===== src/rtl/mod_count_sched.sv =====
// mod_count_sched: modulo-M up-counter run under a three-state controller
// (IDLE/RUN/DONE) with an optional wrap budget and a two-requester,
// round-robin arbitrated load port. All outputs are registered.
module mod_count_sched #(
    parameter int unsigned WIDTH = 4,
    parameter int unsigned WRAPW = 8
) (
    input  logic             clk,
    input  logic             rst,
    input  logic             start,
    input  logic             stop,
    input  logic [WIDTH-1:0] modulus,
    input  logic [WRAPW-1:0] nwraps,
    input  logic [1:0]       req,
    input  logic [WIDTH-1:0] ld0,
    input  logic [WIDTH-1:0] ld1,
    output logic [1:0]       ack,
    output logic [WIDTH-1:0] Q,
    output logic             busy,
    output logic             wrap,
    output logic             done
);

    typedef enum logic [1:0] {S_IDLE, S_RUN, S_DONE} state_t;

    state_t           state_q, state_d;
    logic [WIDTH-1:0] q_q, q_d;
    logic [WIDTH-1:0] m_q, m_d;
    logic [WRAPW-1:0] n_q, n_d;
    logic [WRAPW-1:0] wcnt_q, wcnt_d;
    logic             ptr_q, ptr_d;      // requester favoured on contention
    logic [1:0]       ack_q, ack_d;
    logic             wrap_q, wrap_d;
    logic             busy_q, busy_d;
    logic             done_q, done_d;

    logic [1:0]       grant;
    logic [WIDTH-1:0] ld_win;
    logic [WRAPW-1:0] wcnt_inc;
    logic             wrap_hit;
    logic             finish;

    // Arbitration and wrap detection shared by next-state and output logic
    always_comb begin
        grant = '0;
        if (state_q != S_DONE && !stop) begin
            if (req == 2'b11) grant = ptr_q ? 2'b10 : 2'b01;
            else              grant = req;
        end
        ptr_d = ptr_q;
        if (grant[0])      ptr_d = 1'b1;
        else if (grant[1]) ptr_d = 1'b0;
        ld_win   = grant[1] ? ld1 : ld0;
        // a granted load suppresses the wrap entirely
        wrap_hit = (state_q == S_RUN) && !stop && (grant == '0) && (q_q >= m_q);
        wcnt_inc = (wcnt_q == '1) ? wcnt_q : wcnt_q + WRAPW'(1);
        finish   = wrap_hit && (n_q != '0) && (wcnt_inc == n_q);
    end

    // FSM next-state
    always_comb begin
        state_d = state_q;
        unique case (state_q)
            S_IDLE: if (start && !stop) state_d = S_RUN;
            S_RUN: begin
                if (stop)        state_d = S_IDLE;
                else if (finish) state_d = S_DONE;
            end
            S_DONE: begin
                if (stop)       state_d = S_IDLE;
                else if (start) state_d = S_RUN;
            end
            default: state_d = S_IDLE;
        endcase
    end

    // Datapath and registered-output next values
    always_comb begin
        q_d    = q_q;
        m_d    = m_q;
        n_d    = n_q;
        wcnt_d = wcnt_q;
        wrap_d = 1'b0;
        ack_d  = grant;
        unique case (state_q)
            S_IDLE: begin
                if (start && !stop) begin
                    m_d    = modulus;
                    n_d    = nwraps;
                    wcnt_d = '0;
                    q_d    = '0;
                end
                // a load granted on the start cycle wins over the clear
                if (grant != '0) q_d = ld_win;
            end
            S_RUN: begin
                if (!stop) begin
                    if (grant != '0) begin
                        q_d = ld_win;
                    end else if (wrap_hit) begin
                        q_d    = '0;
                        wrap_d = 1'b1;
                        wcnt_d = wcnt_inc;
                    end else begin
                        q_d = q_q + WIDTH'(1);
                    end
                end
            end
            S_DONE: begin
                if (start && !stop) begin
                    m_d    = modulus;
                    n_d    = nwraps;
                    wcnt_d = '0;
                    q_d    = '0;
                end
            end
            default: ;
        endcase
        busy_d = (state_d == S_RUN);
        done_d = (state_d == S_DONE);
    end

    // FSM state register
    always_ff @(posedge clk or posedge rst) begin
        if (rst) state_q <= S_IDLE;
        else     state_q <= state_d;
    end

    // Datapath and output registers
    always_ff @(posedge clk or posedge rst) begin
        if (rst) begin
            q_q    <= '0;
            m_q    <= '0;
            n_q    <= '0;
            wcnt_q <= '0;
            ptr_q  <= 1'b0;
            ack_q  <= '0;
            wrap_q <= 1'b0;
            busy_q <= 1'b0;
            done_q <= 1'b0;
        end else begin
            q_q    <= q_d;
            m_q    <= m_d;
            n_q    <= n_d;
            wcnt_q <= wcnt_d;
            ptr_q  <= ptr_d;
            ack_q  <= ack_d;
            wrap_q <= wrap_d;
            busy_q <= busy_d;
            done_q <= done_d;
        end
    end

    assign Q    = q_q;
    assign ack  = ack_q;
    assign busy = busy_q;
    assign wrap = wrap_q;
    assign done = done_q;

endmodule


===== config.mk =====
export PLATFORM = asap7
export DESIGN_NAME = mod_count_sched
export DESIGN_NICKNAME = d
export VERILOG_FILES = /design/src/rtl/mod_count_sched.sv
export SDC_FILE = /design/constraint.sdc
export NUM_CORES = 1
export LEC_CHECK = 0
export ABC_AREA = 1
export BUFFER_PORTS_ARGS = -buffer_cell BUFx2_ASAP7_75t_R
export CAP_MARGIN = 25
export CORE_MARGIN = 0.75
export CORE_UTILIZATION = 35
export CORNER = BC
export DETAILED_ROUTE_END_ITERATION = 8
export SLEW_MARGIN = 10
export SYNTH_ARGS = -nofsm -noshare
export SYNTH_HDL_FRONTEND = slang
export SYNTH_SLANG_ARGS = --single-unit

===== constraint.sdc =====
# times in ps, capacitances in fF
create_clock -name clk -period 240 [get_ports clk]
set_input_delay 0 -clock clk [delete_from_list [all_inputs] [get_ports clk]]
set_output_delay 0 -clock clk [all_outputs]
set_load 1 [all_outputs]

==> After elaboration in Yosys (flattened, before gate mapping) <==
Cells that the tools add are included.
Widths: inputs -> output; s select.
{ "word_totals": {"register_bits": 32, "in_bits": 26, "output_inout_bits": 9} }
{ "op_classes": {"addsub": 2, "n_lt_le_gt_ge": 1, "eq_ne": 12, "n_mux": 28, "reduce_logical": 18} }
{ "op_table": {"columns": ["operator", "n"], "rows": [
  ["$mux 8", 5],
  ["$mux 4", 6],
  ["$mux 2", 8],
  ["$pmux 8 s2", 1],
  ["$pmux 4 s3", 1],
  ["$add 8x1->8 const B", 1],
  ["$eq 8x8->1", 1],
  ["$eq 8x8->1 const B", 1],
  ["$ne 2x2->1 const B", 4],
  ["$reduce_bool 8->1", 1],
  ["$logic_and 1x1->1", 7],
  ["$eq 2x2->1 const B", 3],
  ["$mux 1", 6],
  ["$pmux 2 s3", 1],
  ["$reduce_and 5->1", 1],
  ["$add 4x1->4 const B", 1],
  ["$eq 2x1->1 const B", 2],
  ["$ge 4x4->1", 1],
  ["$logic_not 2->1", 2],
  ["$reduce_and 2->1", 2],
  ["$reduce_bool 2->1", 2],
  ["$reduce_bool 3->1", 1],
  ["$ne 2x1->1 const B", 1],
  ["$reduce_or 2->1", 1],
  ["$logic_not 1->1", 1]
]} }

==> Logic depth before layout (Yosys ltp) <==
Gate-level depths: netlist of run 1.
{ "logic_depth": {"ltp_word": 12, "mapped_depth": 10, "depth_no_buf": 10} }

==> Worst setup path after synthesis of run 1 <==
OpenSTA, ideal clock, no wires.
{ "synth_path": {"path_kind": "reg-to-reg", "start": "reg done (netlist name)", "end": "reg busy_q, in the netlist busy", "arrival_ps": 198.8, "required_time_ps": 225.0, "setup_slack_ps": 26.2, "path_stages_with_launch": 11, "cell_sequence": "DFFASRHQNx1 -> INVx6 -> AOI21x1 -> OAI21x1 -> NAND2x2 -> NOR2x2 -> NAND2x1 -> NOR2x1 -> NAND3x1 -> OAI21x1 -> NAND2x1"} }
{ "synth_lines": {"columns": ["item", "line_no", "text"], "rows": [
  ["end signal: assignment", "149", "busy_q <= busy_d;"],
  ["end: declaration", "34", "logic busy_q, busy_d;"]
]} }

==> Final worst setup path of run 1 <==
{ "layout_path": {"start": "reg wcnt_q[4]", "end": "reg busy_q, in the netlist busy"} }
{ "layout_via": {"elab_chain_cells": 8} }
{ "layout_lines": {"columns": ["item", "line_no", "text"], "rows": [
  ["start: declaration", "30", "logic [WRAPW-1:0] wcnt_q, wcnt_d;"],
  ["start signal: assignment", "145", "wcnt_q <= wcnt_d;"],
  ["$add 8x1->8 or $eq 8x8->1 (tied branches)", "56", "wcnt_inc = (wcnt_q == '1) ? wcnt_q : wcnt_q + WRAPW'(1);"],
  ["$mux 8 *", "56", null],
  ["$eq 8x8->1 *", "57", "finish = wrap_hit && (n_q != '0) && (wcnt_inc == n_q);"],
  ["$logic_and 1x1->1 *", "57", null],
  ["$mux 2 *", "67", "else if (finish) state_d = S_DONE;"],
  ["$mux 2 *", "66", "if (stop) state_d = S_IDLE;"],
  ["$pmux 2 s3 *", "63", "unique case (state_q)"],
  ["$eq 2x1->1 *", "119", "busy_d = (state_d == S_RUN);"],
  ["net busy_d", "34", null]
]} }
The timed path passes the listed nets; every way through them passes the cells marked *.
A chain may end at the register's enable or synchronous reset.

==> flow_metrics.py, run 1 <==
metrics = {
    "layout": {
        "insertedDiodeCount": 0,
        "ff_latch_area_um2": 11.4,
        "area_overhead_of_the_layout_relative_to_synthesis_pct": 34.6,
        "num-nets-final": 377,
        "commonest_non_fill_non_tap_cell_in_the_layout": "BUFx2_ASAP7_75t_R",
        "top_library_cells_by_usage_in_the_layout_fill_and_taps_aside": "BUFx2_ASAP7_75t_R (90), INVx1_ASAP7_75t_R (39), NOR2x1_ASAP7_75t_R (35)",
        "multiInputGateArea_um2": 16.6,
        "number_of_filler_instances_in_the_final_layout": 485,
        "proportion_of_layout_cells_with_a_drive_suffix_above_1_pct": 36.1,
    },
    "hold_path": {
        "timing.hold.worst_path_depth": 4,
        "holdCritStartpoint": "start",
        "worst_hold_path_type": "in2reg",
        "hold-path-endpoint": "busy$_DFF_PP0_",
    },
    "die": {
        "start_util_pct": 35.7,
        "design.die.area_um2": 116,
        "io_pins": 35,
        "placeableCoreArea_um2": 84.8,
        "row_count": 34,
        "floorplan.die.width_um": 10.8,
        "floorplan.die.height_um": 10.8,
    },
    "grt": {
        "global_route.overflow_total": 0,
        "pin_count_of_the_biggest_net_entering_global_routing": 31,
        "global_route_wire_length_before_repair_um": 947,
        "first_global_vias": 2174,
        "track_usage_pct": 6.35,
    },
    "timing": {
        "fin_crit_ps": 218,
        "timing_worst_slew_pin_value_ps": 182,
        "worst_clock_skew_ps": 2.66,
        "maxSlewViolCount": 0,
        "fin_setup_tns_ps": 0,
        "max_clock_freq_mhz": 4580,
        "timing.final.hold_violations": 0,
        "slew-limit-headroom_pct": 43.0,
        "report.final.setup_viol": 0,
        "grt_setup_unrepaired": "false",
        "post-route-period-util_pct": 90.9,
    },
    "setup_path": {
        "timing.critical_path.buf_inv": 0,
        "slowest_delay_ps": 56,
        "timing.critical_path.to_type": "flip-flop",
        "rr_startpoint": "wcnt_q[4]$_DFFE_PP0P_",
        "rrSetupSlack_ps": 22,
        "critPathRequiredTime_ps": 263,
        "reg2reg_to": "busy$_DFF_PP0_",
        "setup.worst_path.start_class": "flip-flop",
        "timing.critical_path.mode_cell": "NOR2x1_ASAP7_75t_R",
        "timing.critical_path.max_delay_family": "simple AND/OR/NAND/NOR gates",
        "worst_r2r_path_depth": 9,
        "critical_path_class": "reg2reg",
        "worstPathMaxFanout": 4,
        "timing.critical_path.cells": "NOR2x1 -> NAND2x1 -> NOR2x1 -> OAI21x1 -> XOR2x2 -> NOR2x1 -> NAND3x1 -> OAI21x1 -> NAND2x1",
        "crit_slowest_cell": "DFFASRHQNx1_ASAP7_75t_R",
        "crit_arrival_ps": 242,
    },
    "power_and_ir_drop": {
        "clock_power_share_pct": 21.5,
        "power.net_switching_mw": 0.258,
        "ir_drop_v": 0.00304,
        "p_seq_share_pct": 32.8,
        "comb_power_share_pct": 45.7,
        "swShare_pct": 38.0,
        "power_mw": 0.677,
        "power.density_nw_per_um2": 16600,
        "standby_leakage_power_nw": 20.0,
        "intPower_mw": 0.420,
    },
    "route": {
        "starting_drt_drc_count": 38,
        "m4WireLength_um": 27,
        "post_drt_via_cell_ratio": 5.40,
        "routed_wire_length_um": 545,
        "remaining_drc_errors": 0,
        "route.vias.total": 2268,
        "routed-wl-m3_um": 265,
        "first_pass_iters": 3,
        "detail_route.wirelength.m2_um": 231,
        "avgRoutedWirePerCell_um": 1.30,
        "route.antenna.remaining_nets": 0,
    },
    "clock_tree": {
        "path_clk_slew_ps": 21,
        "h_tree_level_count": 2,
        "clk-insertion-delay-late_ps": 37,
        "cts.sinks": 30,
        "cts_tree": "done",
        "clockRootBuffer": "BUFx2_ASAP7_75t_R",
        "ctsLongestPathBuffers": 2,
        "holdBufCountCts": 49,
        "postCtsSetupBuffers": 0,
        "cts_inserted_buffers": 5,
        "ctsResizeCount": 0,
    },
    "place": {
        "gp_congestion": 0.551,
        "dp.final_hpwl_um": 412,
        "port_buffers": 34,
    },
    "logic_synthesis": {
        "synthSimpleGateAreaFrac_pct": 24.0,
        "ys_seq_area_share_pct": 37.6,
        "avgSynthCellArea_um2": 0.133,
        "synth_largest_type_area_fraction_pct": 37.6,
        "synthesis.instances": 228,
        "post_synth_xor_area_fraction_pct": 5.84,
        "largest_family_of_logic_cells_by_synthesized_area": "compound AO/OA/AOI/OAI gates",
        "yosys.area.top_type": "DFFASRHQNx1_ASAP7_75t_R",
        "distinct_cells_synth": 29,
        "compound_gate_portion_of_the_synthesized_area_pct": 25.2,
        "dominant_cells_by_area_after_synthesis": "DFFASRHQNx1_ASAP7_75t_R (38%), NOR2x1_ASAP7_75t_R (10%), NAND2x1_ASAP7_75t_R (6.1%)",
        "synth_area_um2": 30.2,
        "synth.ff_latch_count": 30,
        "synth_adder_area_share_pct": 0,
        "synth-warning-count": 1,
    },
    "outcome": {
        "run_status": "complete, no violations",
    },
    "flow_run": {
        "maxCapViolCount": 0,
    },
}
## metal layers
| layer | part of all wire, % | vias to the layer above | global-route usage [%] |
|---|---|---|---|
| M3 | 49 | 81 | 12.7 |
| M6 | 0 | 0 | 0 |
| M2 | 42 | 1206 | 15.0 |
| M4 | 5.0 | 24 | 1.46 |
| M1 | - | 957 | - |
| M5 | 3.9 | 0 | 1.78 |
| M7 | 0 | - | 0 |
## layout make-up
type | count | share of cell area (%)
clock buffer | 8 | 2.08
inverter | 40 | 4.48
multi-input combinational | 153 | 40.8
sequential | 30 | 27.9
tap | 68 | 4.87
tie | 30 | 3.22
timing repair buffer | 91 | 16.6
## power groups by stage
| stage | Clock, mW | Sequential (mW) | Combinational, mW |
|---|---|---|---|
| after global routing | 0.154 | 0.225 | 0.325 |
| after global placement | 0 | 0.226 | 0.280 |
| after detailed placement | 0 | 0.227 | 0.280 |
| after CTS | 0.148 | 0.222 | 0.310 |
| after floorplan | 0 | 0.227 | 0.233 |
| final | 0.146 | 0.222 | 0.309 |
## how the worst max path moves through the flow
stage                     slack, ps             end  cells after the start                   from
after floorplan                  26  busy$_DFF_PP0_                     10         done$_DFF_PP0_
after global placement           26  busy$_DFF_PP0_                      9  wcnt_q[4]$_DFFE_PP0P_
after detailed placement         26  busy$_DFF_PP0_                      9  wcnt_q[4]$_DFFE_PP0P_
after CTS                        21  busy$_DFF_PP0_                      9  wcnt_q[4]$_DFFE_PP0P_
after global routing             13  busy$_DFF_PP0_                      9  wcnt_q[4]$_DFFE_PP0P_
final                            22  busy$_DFF_PP0_                      9  wcnt_q[4]$_DFFE_PP0P_
## registers in the layout, indices dropped and copies added (netlist names)
name    flops
wcnt_q      8
done        1
ptr_q       1
Q           4
busy        1
n_q         8
m_q         4
ack         2
wrap        1
## cells in the mapped netlist
| cell type | instances |
|---|---|
| OAI21x1_ASAP7_75t_R | 15 |
| AOI21x1_ASAP7_75t_R | 9 |
| OR4x1_ASAP7_75t_R | 1 |
| INVx6_ASAP7_75t_R | 1 |
| NAND2x1_ASAP7_75t_R | 21 |
| AOI22x1_ASAP7_75t_R | 3 |
| NAND2x2_ASAP7_75t_R | 2 |
| DFFASRHQNx1_ASAP7_75t_R | 30 |
| TIEHIx1_ASAP7_75t_R | 1 |
| AO21x1_ASAP7_75t_R | 20 |
| NOR2x2_ASAP7_75t_R | 3 |
| INVx1_ASAP7_75t_R | 39 |
| AOI211x1_ASAP7_75t_R | 3 |
| AO21x2_ASAP7_75t_R | 1 |
| BUFx2_ASAP7_75t_R | 3 |
| XOR2x2_ASAP7_75t_R | 8 |
| AND2x2_ASAP7_75t_R | 4 |
| AO22x1_ASAP7_75t_R | 3 |
| OA21x2_ASAP7_75t_R | 2 |
| XNOR2x2_ASAP7_75t_R | 3 |
| NOR2x1_ASAP7_75t_R | 35 |
| NAND3x1_ASAP7_75t_R | 5 |
| AND4x1_ASAP7_75t_R | 1 |
| BUFx6f_ASAP7_75t_R | 1 |
| AO32x1_ASAP7_75t_R | 4 |
| OA22x2_ASAP7_75t_R | 1 |
| OAI22x1_ASAP7_75t_R | 3 |
| AND3x1_ASAP7_75t_R | 3 |
| OA211x2_ASAP7_75t_R | 3 |
## tightest hold or removal path: stages
cell and delay [ps]:
BUFx2_ASAP7_75t_R 13, AND3x1_ASAP7_75t_R 20, INVx1_ASAP7_75t_R 11, NAND2x1_ASAP7_75t_R 7
## stage by stage
step	hold WS [ps]	instance area, um^2	worst slack, ps	instances	utilization (%)
finish	1.27	40.7	21.9	420	48.0
global route	1.80	40.7	13.5	420	48.0
CTS	0.0795	40.6	21.2	419	47.9
detailed placement	14.8	36.2	25.6	362	42.7
global placement	14.7	36.2	25.8	362	42.7
floorplan	2.92	31.5	26.2	257	-
## logic make-up (layout without fill, tap and decap cells)
group                     after synthesis  count (layout)
AOI/OAI and AO/OA                      67              67
DFF                                    30              30
xor gates and xnor gates               11              11
and+or+nand+nor                        75              75
buffers and inverters                  44             139
other                                   1              30
No activity file was read; power rests on OpenSTA's default activity.
==> run 2, diff against run 1 <==
--- a/config.mk
+++ b/config.mk
@@ -5,7 +5,6 @@
 export SDC_FILE = /design/constraint.sdc
 export NUM_CORES = 1
 export LEC_CHECK = 0
-export ABC_AREA = 1
 export BUFFER_PORTS_ARGS = -buffer_cell BUFx2_ASAP7_75t_R
 export CAP_MARGIN = 25
 export CORE_MARGIN = 0.75
==> run 2 against run 1 <==
Net effect:
- via count increased by 1.7%
- combinational power decreased by 19%
- clock skew increased by 0.57 ps
- count of clock-buffer cells in the layout unchanged
- global-route usage increased by 0.19 points
- clock power about the same
- non-clock buffer count increased by 3
- synthesized cell count decreased by 7.5%
- critical endpoint is now wcnt_q[6]$_DFFE_PP0P_
==> flow_metrics.py, run 2 <==
metrics = {
    "setup_path": {
        "worstPathMaxFanout": 10,
        "timing.critical_path.buf_inv": 1,
        "crit_arrival_ps": 265,
        "timing.critical_path.to_type": "flip-flop",
        "rr_startpoint": "Q[0]$_DFFE_PP0P_",
        "setup.worst_path.start_class": "flip-flop",
        "critical_path_class": "reg2reg",
        "timing.critical_path.cells": "OA211x2 -> OR3x1 -> AO21x2 -> BUFx3 -> OR3x1 -> OA211x2",
        "slowest_delay_ps": 62,
        "critical_path_cell_count": 6,
        "critPathRequiredTime_ps": 272,
        "worst_r2r_path_depth": 6,
        "crit_slowest_cell": "DFFASRHQNx1_ASAP7_75t_R",
        "timing.critical_path.max_delay_family": "compound AO/OA/AOI/OAI gates",
        "crit_start": "Q[0]$_DFFE_PP0P_",
    },
    "place": {
        "port_buffers": 34,
        "gp_congestion": 0.558,
        "placedInstanceArea_um2": 34.7,
        "place.detailed.instances": 346,
        "dp.final_hpwl_um": 415,
    },
    "clock_tree": {
        "cts.sinks": 30,
        "h_tree_level_count": 2,
        "cts_inserted_buffers": 5,
        "ctsLongestPathBuffers": 2,
        "clk-insertion-delay-late_ps": 37,
        "path_clk_slew_ps": 22,
        "postCtsSetupBuffers": 0,
        "cts_tree": "done",
        "clockRootBuffer": "BUFx2_ASAP7_75t_R",
    },
    "logic_synthesis": {
        "avgSynthCellArea_um2": 0.135,
        "most_frequent_cell_after_synthesis": "DFFASRHQNx1_ASAP7_75t_R",
        "postSynth.topFlopCell": "DFFASRHQNx1_ASAP7_75t_R",
        "synth-warning-count": 1,
        "distinct_cells_synth": 31,
        "synth-async-reset-ratio_pct": 100,
        "yosys.area.top_type": "DFFASRHQNx1_ASAP7_75t_R",
        "ys_seq_area_share_pct": 39.8,
        "synth_largest_type_area_fraction_pct": 39.8,
        "synthesis.instances": 211,
        "synth_top_cells_by_count": "DFFASRHQNx1_ASAP7_75t_R (30), OA21x2_ASAP7_75t_R (23), INVx1_ASAP7_75t_R (21), OR3x1_ASAP7_75t_R (15), NAND2x1_ASAP7_75t_R (14)",
        "synth_area_um2": 28.5,
        "dominant_cells_by_area_after_synthesis": "DFFASRHQNx1_ASAP7_75t_R (40%), OA21x2_ASAP7_75t_R (8.2%), OR3x1_ASAP7_75t_R (4.6%)",
        "synth.ff_latch_count": 30,
    },
    "layout": {
        "final_util_pct": 48.3,
        "insertedDiodeCount": 0,
        "proportion_of_layout_cells_with_a_drive_suffix_above_1_pct": 50.3,
        "top_library_cells_by_usage_in_the_layout_fill_and_taps_aside": "BUFx2_ASAP7_75t_R (84), DFFASRHQNx1_ASAP7_75t_R (30), TIEHIx1_ASAP7_75t_R (30)",
        "ff_latch_area_um2": 11.4,
        "multiInputGateArea_um2": 15.2,
        "num-nets-final": 357,
        "area_overhead_of_the_layout_relative_to_synthesis_pct": 35.9,
        "number_of_filler_instances_in_the_final_layout": 460,
        "finish.cell_count_without_fillers": 398,
        "top_regs": "n_q: 8 flops, wcnt_q: 8 flops",
        "commonest_non_fill_non_tap_cell_in_the_layout": "BUFx2_ASAP7_75t_R",
        "finish.instance_area_um2": 38.8,
    },
    "timing": {
        "worst_clock_skew_ps": 3.23,
        "fin_crit_ps": 233,
        "timing_worst_slew_pin_value_ps": 180,
        "post-route-period-util_pct": 97.0,
        "maxSlewViolCount": 0,
        "holdWs_ps": 1.72,
        "fin_setup_tns_ps": 0,
        "report.final.setup_viol": 0,
        "timing.final.hold_violations": 0,
        "max_clock_freq_mhz": 4290,
        "slew-limit-headroom_pct": 43.7,
        "grt_setup_unrepaired": "false",
    },
    "route": {
        "avgRoutedWirePerCell_um": 1.40,
        "first_pass_iters": 3,
        "remaining_drc_errors": 0,
        "route.antenna.remaining_nets": 0,
        "route.vias.total": 2306,
        "routed_wire_length_um": 559,
        "post_drt_via_cell_ratio": 5.79,
        "starting_drt_drc_count": 35,
    },
    "flow_run": {
        "maxCapViolCount": 0,
    },
    "grt": {
        "first_global_vias": 2148,
        "global_route_wire_length_before_repair_um": 929,
        "pin_count_of_the_biggest_net_entering_global_routing": 31,
        "track_usage_pct": 6.54,
        "global_route.overflow_total": 0,
    },
    "die": {
        "placeableCoreArea_um2": 80.4,
        "floorplan.die.height_um": 10.5,
        "floorplan.die.width_um": 10.5,
        "io_pins": 35,
        "start_util_pct": 35.5,
        "design.die.area_um2": 111,
        "row_count": 33,
    },
    "hold_path": {
        "holdCritStartpoint": "stop",
        "timing.hold.worst_path_depth": 4,
        "worst_hold_path_type": "in2reg",
    },
    "power_and_ir_drop": {
        "ir_drop_v": 0.00302,
        "standby_leakage_power_nw": 21.2,
        "power.density_nw_per_um2": 15800,
    },
    "outcome": {
        "run_status": "complete, no violations",
    },
}
-- run 2: path summary, 6_finish.rpt --
kind,endpoint,slack (ps)
worst max-delay path,wcnt_q[6]$_DFFE_PP0P_,7
worst min-delay path,Q[3]$_DFFE_PP0P_,2
worst max register to register,wcnt_q[6]$_DFFE_PP0P_,7
worst min register to register,ptr_q$_DFFE_PP0P_,52
max in group asynchronous,wcnt_q[4]$_DFFE_PP0P_,206
min in group asynchronous,m_q[2]$_DFFE_PP0P_,7
-- run 2: power by group --
group          internal, mW  total [mW]  switching, mW
Combinational         0.146       0.250          0.104
Clock                0.0799       0.146         0.0659
Sequential            0.187       0.216         0.0293
Total                 0.412       0.612          0.199
-- run 2: timing repair --
action / CTS / global route
endpoints found under the setup margin: 0 / 1
hold endpoints to repair: 16 / 0
hold buffers: 44 / 0
gates resized for setup: 0 / 1
-- run 2: per-layer routing --
layer  track usage [%]  wire length (um)
M2                15.7               237
M3                12.8               274
M4                1.51                28
M5                1.91                19
M6                   0                 0
M7                   0                 0
-- run 2: cell type report --
class                   instances  share of cell area [%]
multi-input cells             147                    39.2
flip-flops and latches         30                    29.3
repair buffers                 94                    18.3
well taps                      66                    4.96
tie cells                      30                    3.38
inverters                      23                    2.71
clock buffers                   8                    2.18
-- run 2: per-stage QoR --
step | power, mW | setup slack, ps
finish | 0.612 | 7.14
floorplan | 0.400 | 3.64
global route | 0.634 | 4.01
global placement | 0.443 | 9.58
CTS | 0.614 | 4.04
detailed placement | 0.444 | 8.09
-- run 2: logic make-up after synthesis --
group / count (synthesis) / synth area share [%]
AO/OA/AOI/OAI: 67 / 25.6
buffers and inverters: 33 / 6.79
AND/OR/NAND/NOR: 73 / 23.6
XOR/XNOR: 7 / 3.98
other: 1 / 0.153
flip-flops: 30 / 39.8
-- run 2: worst register-to-register path: stages (launching register included) --
cell,delay (ps)
DFFASRHQNx1_ASAP7_75t_R,62
OA211x2_ASAP7_75t_R,39
OR3x1_ASAP7_75t_R,23
AO21x2_ASAP7_75t_R,27
BUFx3_ASAP7_75t_R,25
OR3x1_ASAP7_75t_R,29
OA211x2_ASAP7_75t_R,24
==> run 3, diff against run 2 <==
--- a/config.mk
+++ b/config.mk
@@ -7,11 +7,9 @@
 export LEC_CHECK = 0
 export BUFFER_PORTS_ARGS = -buffer_cell BUFx2_ASAP7_75t_R
 export CAP_MARGIN = 25
-export CORE_MARGIN = 0.75
 export CORE_UTILIZATION = 35
 export CORNER = BC
 export DETAILED_ROUTE_END_ITERATION = 8
-export SLEW_MARGIN = 10
 export SYNTH_ARGS = -nofsm -noshare
 export SYNTH_HDL_FRONTEND = slang
 export SYNTH_SLANG_ARGS = --single-unit
==> constraint.sdc (replaced) <==
# times in ps, capacitances in fF
create_clock -name clk -period 200 [get_ports clk]
set_input_delay 0 -clock clk [delete_from_list [all_inputs] [get_ports clk]]
set_output_delay 0 -clock clk [all_outputs]
set_load 1 [all_outputs]
==> run 3 against run 2 <==
Net effect:
- the run now ends with negative setup slack unresolved
- count of clock-buffer cells in the layout shrank 2
- first-iteration DRC count grew 49%
- flip-flop and latch count is the same
- wire length grew 11%
- largest cell class unchanged
==> flow_metrics.py, run 3 (synthesized netlist as in run 2, its figures left out) <==
metrics = {
    "grt": {
        "track_usage_pct": 6.61,
        "first_global_vias": 2451,
        "global_route.overflow_total": 0,
        "pin_count_of_the_biggest_net_entering_global_routing": 31,
        "global_route_wire_length_before_repair_um": 1050,
    },
    "layout": {
        "area_overhead_of_the_layout_relative_to_synthesis_pct": 46.8,
        "commonest_non_fill_non_tap_cell_in_the_layout": "BUFx2_ASAP7_75t_R",
        "proportion_of_layout_cells_with_a_drive_suffix_above_1_pct": 55.5,
        "finish.instance_area_um2": 41.9,
        "top_library_cells_by_usage_in_the_layout_fill_and_taps_aside": "BUFx2_ASAP7_75t_R (83), BUFx3_ASAP7_75t_R (44), DFFASRHQNx1_ASAP7_75t_R (30), TIEHIx1_ASAP7_75t_R (30), OA21x2_ASAP7_75t_R (23)",
        "insertedDiodeCount": 0,
        "number_of_filler_instances_in_the_final_layout": 445,
        "top_regs": "n_q: 8 flops, wcnt_q: 8 flops",
        "num-nets-final": 391,
        "final_util_pct": 52.5,
    },
    "setup_path": {
        "critical_path_class": "reg2reg",
        "crit_slowest_cell": "DFFASRHQNx1_ASAP7_75t_R",
        "critPathRequiredTime_ps": 224,
        "timing.critical_path.to_type": "flip-flop",
        "timing.critical_path.max_delay_family": "simple AND/OR/NAND/NOR gates",
        "timing.critical_path.cells": "OR4x1 -> BUFx6f -> AND2x4 -> AO21x1 -> XNOR2x2 -> OA211x2 -> AND5x2 -> AO21x2",
        "slowest_delay_ps": 45,
        "crit_arrival_ps": 243,
        "setup.worst_path.start_class": "flip-flop",
        "worstPathMaxFanout": 10,
        "timing.critical_path.buf_inv": 1,
    },
    "route": {
        "post_drt_via_cell_ratio": 5.77,
        "first_pass_iters": 3,
        "detail_route.wirelength.m2_um": 244,
        "remaining_drc_errors": 0,
        "highest_layer": "M5",
        "starting_drt_drc_count": 52,
        "avgRoutedWirePerCell_um": 1.45,
        "m4WireLength_um": 45,
        "routed_wire_length_um": 623,
        "route.antenna.remaining_nets": 0,
        "route.vias.total": 2482,
        "routed-wl-m3_um": 313,
    },
    "clock_tree": {
        "path_clk_slew_ps": 21,
        "cts_tree": "done",
        "clockRootBuffer": "BUFx2_ASAP7_75t_R",
        "ctsLongestPathBuffers": 2,
        "cts.sinks": 30,
        "cts_inserted_buffers": 5,
        "h_tree_level_count": 2,
        "clk-insertion-delay-late_ps": 36,
    },
    "power_and_ir_drop": {
        "ir_drop_v": 0.00401,
        "standby_leakage_power_nw": 25.8,
        "power_mw": 0.720,
        "power.density_nw_per_um2": 17200,
    },
    "place": {
        "dpl_worst_slack_ps": -18.5,
        "placedInstanceArea_um2": 37.0,
        "port_buffers": 34,
        "gp_congestion": 0.568,
        "dp.final_hpwl_um": 442,
    },
    "timing": {
        "post-route-period-util_pct": 109,
        "max_clock_freq_mhz": 4570,
        "fin_crit_ps": 219,
        "timing.final.hold_violations": 0,
        "holdWs_ps": 1.76,
        "maxSlewViolCount": 0,
        "setup_ws_ps": -18.9,
        "grt_setup_unrepaired": "true",
        "slew-limit-headroom_pct": 79.5,
        "timing_worst_slew_pin_value_ps": 65.5,
        "report.final.setup_viol": 5,
        "worst_clock_skew_ps": 2.71,
    },
    "outcome": {
        "violations": "negative setup slack",
        "run_status": "finished with violations",
    },
    "hold_path": {
        "worst_hold_path_type": "in2reg",
    },
    "die": {
        "placeableCoreArea_um2": 79.9,
        "start_util_pct": 35.7,
        "io_pins": 35,
        "row_count": 33,
        "design.die.area_um2": 122,
        "floorplan.die.width_um": 11.0,
        "floorplan.die.height_um": 11.0,
    },
    "flow_run": {
        "maxCapViolCount": 0,
    },
}
==> run 3: changes by cell type in the layout (fill, tap and decap cells not counted), moves of 2 or more <==
cell	before	now
INVx1_ASAP7_75t_R	21	19
BUFx6f_ASAP7_75t_R	0	5
INVx2_ASAP7_75t_R	1	3
BUFx3_ASAP7_75t_R	16	44
==> run 3: cell type report <==
class	instances	area (um^2)	area share, %
multi-input cells	148	15.4	36.8
flip-flops and latches	30	11.4	27.1
repair buffers	127	10.3	24.5
well taps	66	1.92	4.59
tie cells	30	1.31	3.13
inverters	23	1.08	2.57
clock buffers	6	0.539	1.29
==> run 3: worst register-to-register path, stage delays in order (launching register included) <==
cell	delay [ps]
DFFASRHQNx1_ASAP7_75t_R	45
OR4x1_ASAP7_75t_R	30
BUFx6f_ASAP7_75t_R	17
AND2x4_ASAP7_75t_R	16
AO21x1_ASAP7_75t_R	16
XNOR2x2_ASAP7_75t_R	20
OA211x2_ASAP7_75t_R	20
AND5x2_ASAP7_75t_R	29
AO21x2_ASAP7_75t_R	13
==> run 3: routing by layer <==
| layer | vias up | GRT usage (%) |
|---|---|---|
| M7 | - | 0 |
| M6 | 0 | 0 |
| M5 | 0 | 2.08 |
| M4 | 26 | 1.81 |
| M3 | 118 | 13.5 |
| M2 | 1331 | 14.8 |
| M1 | 1007 | - |
==> run 3: per-stage QoR <==
step	instances	TNS, ps
finish	430	-37.8
global route	430	-63.2
CTS	427	-34.5
detailed placement	369	-73.5
global placement	369	-69.8
floorplan	240	-60.1
==> run 3: where the power goes <==
part	internal [mW]	total, mW	switching [mW]
combinational	0.197	0.338	0.141
clock	0.0562	0.131	0.0749
sequential	0.224	0.251	0.0273
==> run 3: what timing repair did <==
item	in CTS	in global routing
hold buffers	44	0
resized for setup	6	2
pin swaps	8	8
hold endpoints to repair	45	0
setup buffers	7	4
setup endpoints to repair	12	10
gates cloned	1	0
==> run 3: final timing paths <==
kind                                         end                   from  slack, ps  cells after the start
setup / recovery                  done$_DFF_PP0_  wcnt_q[2]$_DFFE_PP0P_        -19                      8
hold / removal                  Q[3]$_DFFE_PP0P_                   stop          2                      4
setup reg to reg                  done$_DFF_PP0_  wcnt_q[2]$_DFFE_PP0P_        -19                      8
hold reg to reg                ptr_q$_DFFE_PP0P_      ptr_q$_DFFE_PP0P_         52                      2
max in group asynchronous  wcnt_q[2]$_DFFE_PP0P_                    rst        173                      5
min in group asynchronous     m_q[2]$_DFFE_PP0P_                    rst         10                      5
